<file path="src/rtl/word_to_bits_guard.sv">
// Command word to discrete outputs with per-channel minimum hold and latched trip.
// Optional parity checking on load is enabled by defining WTB_PARITY_EN.
module word_to_bits_guard #(
  parameter int   WIDTH      = 16,
  parameter int   N_CH       = 10,
  parameter int   MIN_HOLD   = 8,
  parameter int   CNT_W      = 8,
  parameter logic SAFE_LEVEL = 1'b0
) (
  input  logic             clk,
  input  logic             rst_n,
  input  logic [WIDTH-1:0] data_in,
  input  logic             load,
  input  logic             trip,
  input  logic             trip_clr,
  output logic [N_CH-1:0]  out,
  output logic [N_CH-1:0]  pending,
  output logic             tripped,
  output logic             parity_err
);

  localparam logic [CNT_W-1:0] HOLD = CNT_W'(MIN_HOLD);
  localparam logic [N_CH-1:0]  SAFE = {N_CH{SAFE_LEVEL}};

  logic [N_CH-1:0]  shadow_q, shadow_d;
  logic [N_CH-1:0]  out_q, out_d;
  logic [CNT_W-1:0] cnt_q [N_CH];
  logic [CNT_W-1:0] cnt_d [N_CH];
  logic             tripped_q, tripped_d;
  logic             load_ok;
  logic             unused_hi;

  assign unused_hi = ^data_in[WIDTH-1:N_CH];

`ifdef WTB_PARITY_EN
  logic perr_q, perr_d;
  logic par_bad;
  logic par_set;

  // Top bit carries even parity over the channel bits.
  assign par_bad = data_in[WIDTH-1] ^ (^data_in[N_CH-1:0]);
  assign par_set = load & ~tripped_q & ~trip & par_bad;
  assign load_ok = load & ~tripped_q & ~par_bad;

  always_comb begin
    perr_d = perr_q;
    if (par_set)
      perr_d = 1'b1;
    if (trip_clr)
      perr_d = 1'b0;
  end

  always_ff @(posedge clk) begin
    if (!rst_n)
      perr_q <= 1'b0;
    else
      perr_q <= perr_d;
  end

  assign parity_err = perr_q;
`else
  assign load_ok    = load & ~tripped_q;
  assign parity_err = 1'b0;
`endif

  always_comb begin
    shadow_d  = shadow_q;
    out_d     = out_q;
    tripped_d = tripped_q;
    for (int i = 0; i < N_CH; i++)
      cnt_d[i] = cnt_q[i];

    if (trip) begin
      // Trip bypasses the hold guard entirely.
      tripped_d = 1'b1;
      shadow_d  = SAFE;
      out_d     = SAFE;
      for (int i = 0; i < N_CH; i++)
        cnt_d[i] = '0;
    end else begin
      if (trip_clr)
        tripped_d = 1'b0;
      if (load_ok)
        shadow_d = data_in[N_CH-1:0];
      // Outputs follow the registered shadow, one cycle behind it.
      for (int i = 0; i < N_CH; i++) begin
        if (cnt_q[i] != '0) begin
          cnt_d[i] = cnt_q[i] - 1'b1;
        end else if (out_q[i] != shadow_q[i]) begin
          out_d[i] = shadow_q[i];
          cnt_d[i] = HOLD;
        end
      end
    end
  end

  always_ff @(posedge clk) begin
    if (!rst_n) begin
      shadow_q  <= SAFE;
      out_q     <= SAFE;
      tripped_q <= 1'b0;
      for (int i = 0; i < N_CH; i++)
        cnt_q[i] <= '0;
    end else begin
      shadow_q  <= shadow_d;
      out_q     <= out_d;
      tripped_q <= tripped_d;
      for (int i = 0; i < N_CH; i++)
        cnt_q[i] <= cnt_d[i];
    end
  end

  assign out     = out_q;
  assign pending = shadow_q ^ out_q;
  assign tripped = tripped_q;

endmodule

</file>
<file path="config.mk">
export PLATFORM = ihp-sg13g2
export DESIGN_NAME = word_to_bits_guard
export DESIGN_NICKNAME = d
export VERILOG_FILES = /design/src/rtl/word_to_bits_guard.sv
export SDC_FILE = /design/constraint.sdc
export NUM_CORES = 1
export LEC_CHECK = 0
export ABC_AREA = 1
export BUFFER_PORTS_ARGS = -buffer_cell sg13g2_buf_2
export CAP_MARGIN = 40
export CORE_AREA = 18 18 130 155
export DETAILED_ROUTE_END_ITERATION = 7
export DIE_AREA = 0 0 148 173
export GPL_TIMING_DRIVEN = 0
export PLACE_DENSITY = 0.91
export SLEW_MARGIN = 20
export SYNTH_ARGS = -nofsm -noshare
export SYNTH_HDL_FRONTEND = slang
export SYNTH_SLANG_ARGS = --single-unit
</file>
<file path="constraint.sdc">
create_clock -name clk -period 2.1 [get_ports clk]
set_input_delay 0.21 -clock clk [delete_from_list [all_inputs] [get_ports clk]]
set_output_delay 0.21 -clock clk [all_outputs]
set_load 0.01 [all_outputs]
</file>
=== Word-level counts from Yosys, hierarchy flattened ===
Memories as Yosys holds them, arrays and structs flattened.
Cells that the tools add are included.

* Output and inout port bits: 22
* Memories kept: 1
* Input bits: 21
* RAM bits: 80
* Flip-flop bits (word level): 21
* Word-level logic and storage cells: 114

{| class="wikitable"
|+ Memories
! name !! words !! width !! rd ports !! clocked after memory_dff !! write ports !! line !! source
|-
| cnt_q || 10 || 8 || 10 || 0 || 10 || 27 || <nowiki>logic [CNT_W-1:0] cnt_q [N_CH];</nowiki>
|}

* Reductions and logical operators: 22
* Add/sub/neg operators: 10
* Bitwise operators: 24
* Equality and inequality tests: 10
* Muxes and demuxes: 35

{| class="wikitable"
|+ Operators with widths
! kind !! count
|-
| $mux 8 || 30
|-
| $mux 80 || 1
|-
| $reduce_bool 8->1 || 10
|-
| $sub 8x1->8 const B || 10
|-
| $reduce_and 2->1 || 10
|-
| $not 1->1 || 12
|-
| $ne 1x1->1 || 10
|-
| $or 1x1->1 || 10
|-
| $xor 10x10->10 || 1
|-
| $mux 1 || 4
|-
| $reduce_bool 2->1 || 1
|-
| $reduce_or 2->1 || 1
|-
| $and 1x1->1 || 1
|}

=== Longest topological paths before layout ===
* Depth after elaboration: 5
* Depth in mapped cells: 7
* Mapped depth without buffers: 6

=== Worst setup path before layout ===
No wires, ideal clock.

* Kind: register -> register
* From: mem cnt_q[9][0]
* To: reg out_q[9] (netlist: out[9])
* Clock period less this slack: 959 ps
* Buffers on the path: 0
* Arrival time: 840 ps
* Stages on the path, launching flop included: 7
* Required time: 1981 ps
* Setup time: 119 ps
* Setup slack: 1141 ps
* Cell sequence: dfrbpq_1 nor2_2 nand4_1 nor3_2 nand2_2 nand2b_2 nor2b_2

{| class="wikitable"
|+ RTL lines
! what !! line !! source
|-
| start, declared || 27 ||
|-
| end signal, assigned || 106 || <nowiki>out_q <= out_d;</nowiki>
|-
| end, declared || 26 || <nowiki>logic [N_CH-1:0] out_q, out_d;</nowiki>
|}

==> qor.txt <==
Routed wire length - 14.9 mm
Top post-synthesis cells by count - 101 x dfrbpq_1, 73 x inv_1, 59 x nor3_1
Post-DP HPWL - 10.7 mm
CP Data Required Time - 2.31 ns
Row count - 36
CORE AREA - 0.0152 mm^2
Fraction of the cycle the final worst path needs - 56.7%
Vias in the first global route - 3,650
Port bufs - 35
Gpl congestion - 0.510
Setup TNS Final - 0 ns
Initial antenna violation count - 0
Clock Skew - 0.00354 ns
Pin count of the biggest net entering global routing - 17
Final Max Slew Viols - 0
Nets@finish - 696
Ratio of cells with drive above 1 in the final layout - 16.7%
HP Start - data_in[2]
Initial DRC count - 204
Register area - 0.00495 mm^2
Area contributors post-synth - dfrbpq_1 57%, nor3_1 6.1%, xor2_1 5.0%
Die Wd - 148 um
Post-Synthesis Cells - 505
First-pass GRT wire length - 23.1 mm
CP arrival - 1.40 ns
Yosys warning total - 1
Leakage - 364 nW
Yosys reg bits - 101
Slew HR - 87.8%
CP max FO - 5
Root Buffer - buf_4
Final hold vios - 0
WL/cell - 21.8 um
GR Util All Layers - 7.95%
Cell area after layout - 0.0104 mm^2
IO Pins - 43
Layout area overhead - 18.9%
Worst reg2reg setup slack - 0.91 ns
CP startpoint kind - flop
Crit path launch - cnt_q[4][0]
Max-fanout violation count - 1
DR vias/cell - 5.32
Placed Area - 0.00985 mm^2
P per Cell Area - 702 mW/mm^2
Initial core utilization - 57.5%
Synth top area share - 56.8%
Setup violations, final - 0
Multi-input logic area - 0.00318 mm^2
Full die area - 0.0256 mm^2
RSZ-0062 raised after global routing - false
Violated checks - fanout limit
Die extent in y - 173 um
Max Freq - 841 MHz
RR Startpoint - cnt_q[4][0]
Status - finished with violations
CTS Buf Count - 17
CTS Buffer Depth - 2
DR DRC count - 0
Critical path class - flop to flop
Ant. Diodes - 0
HP Class - input pin to flop
Filler cells - 675
CTS tree - built
Pre-Repair DR Iteration Count - 4
Ys flop type - dfrbpq_1
Grt ovf - 0
Area leader, netlist - dfrbpq_1
Mapped Area - 0.00872 mm^2
Clk slew on worst S/H paths - 0.04 ns
H-tree depth - 4
Post-route ant nets - 0
Fin crit period - 1.19 ns
Actual slew at the worst max-slew pin - 0.306 ns
Post-synth cell types - 24
Clock latency on the worst-skew pair - 0.34 ns
Tap cells - 0
Vias - 3,636
Total of max-cap violations - 0
Syn_area_per_cell - 17.3 um^2
Cell with the most instances after synthesis - dfrbpq_1
Worst IR Drop VDD - 5.82 mV
Clk sinks - 101
CP Capture Type - flop
Sequential share of the synthesized area - 56.8%
Post-CTS sizing - 0
## kinds of logic (layout without fill, tap and decap cells)
group / Yosys count / after routing / synth area share, %
AOI/OAI and AO/OA: 51 / 51 / 5.31
buffers and inverters: 97 / 176 / 6.60
and+or+nand+nor: 204 / 204 / 22.8
DFF: 101 / 101 / 56.8
xor gates and xnor gates: 50 / 50 / 8.33
other: 2 / 102 / 0.167
## state kept, by name, summed over array words and instances (netlist names)
signal,flops
cnt_q,80
out,10
shadow_q,10
tripped,1
## worst max-delay path: stages, from the launching register on
cell and delay (ns):
dfrbpq_1 0.21, nor2_2 0.11, nand4_1 0.24, nor3_2 0.25, nand2_2 0.13, inv_2 0.08, nor3_1 0.05
## cells in the final DEF (no fill, tap or decap), drive strengths merged
master | Yosys | routed
a21oi | 21 | 21
and2 | 10 | 10
buf | 14 | 78
dfrbpq | 101 | 101
dlygate4sd3 | 0 | 4
inv | 83 | 94
nand2 | 51 | 51
nand2b | 11 | 11
nand3 | 20 | 20
nand4 | 10 | 10
nor2 | 12 | 12
nor2b | 21 | 21
nor3 | 69 | 69
o21ai | 30 | 30
tiehi | 1 | 101
tielo | 1 | 1
xnor2 | 20 | 20
xor2 | 30 | 30
## area by class of cell
class	count	area share, %
timing repair buffer	51	4.53
multi-input combinational	305	30.7
buffer	14	1.02
clock inverter	11	0.578
clock buffer	17	3.78
sequential	101	47.7
tie	102	7.14
inverter	83	4.53
## layer usage
layer / up-vias / global-route usage [%] / wire, um
Metal4: 0 / 0.123 / 860
Metal1: 1943 / - / -
Metal5: - / 0 / 0
Metal3: 96 / 10.8 / 5450
Metal2: 1597 / 22.2 / 8600
## final timing paths
path | end | depth (start not counted)
hold / removal | shadow_q[2] | 3
setup / recovery | cnt_q[4][2] | 6
hold reg to reg | cnt_q[8][6] | 2
setup reg to reg | cnt_q[4][2] | 6
## what timing repair did
action,CTS,global route
setup buffers,0,0
hold endpoints to repair,0,4
hold buffers,0,4
endpoints found under the setup margin,0,0
## metrics by stage
stage	hold WS, ns	setup slack [ns]	util (%)	power [W]	instances
after floorplan	0.270	1.14	-	0.00560	605
after global placement	0.281	0.872	64.4	0.00600	640
after detailed placement	0.288	0.605	65.0	0.00617	652
after CTS	0.0206	0.922	68.0	0.00725	680
after global routing	0.00821	0.813	68.4	0.00768	684
final	0.0413	0.910	68.4	0.00727	684
## report_power, final
part	switching (W)	internal (W)
Combinational	0.00148	0.00122
Clock	0.000478	0.000591
Sequential	0.000244	0.00326
Total	0.00220	0.00507
(Power assumes the default switching activity.)
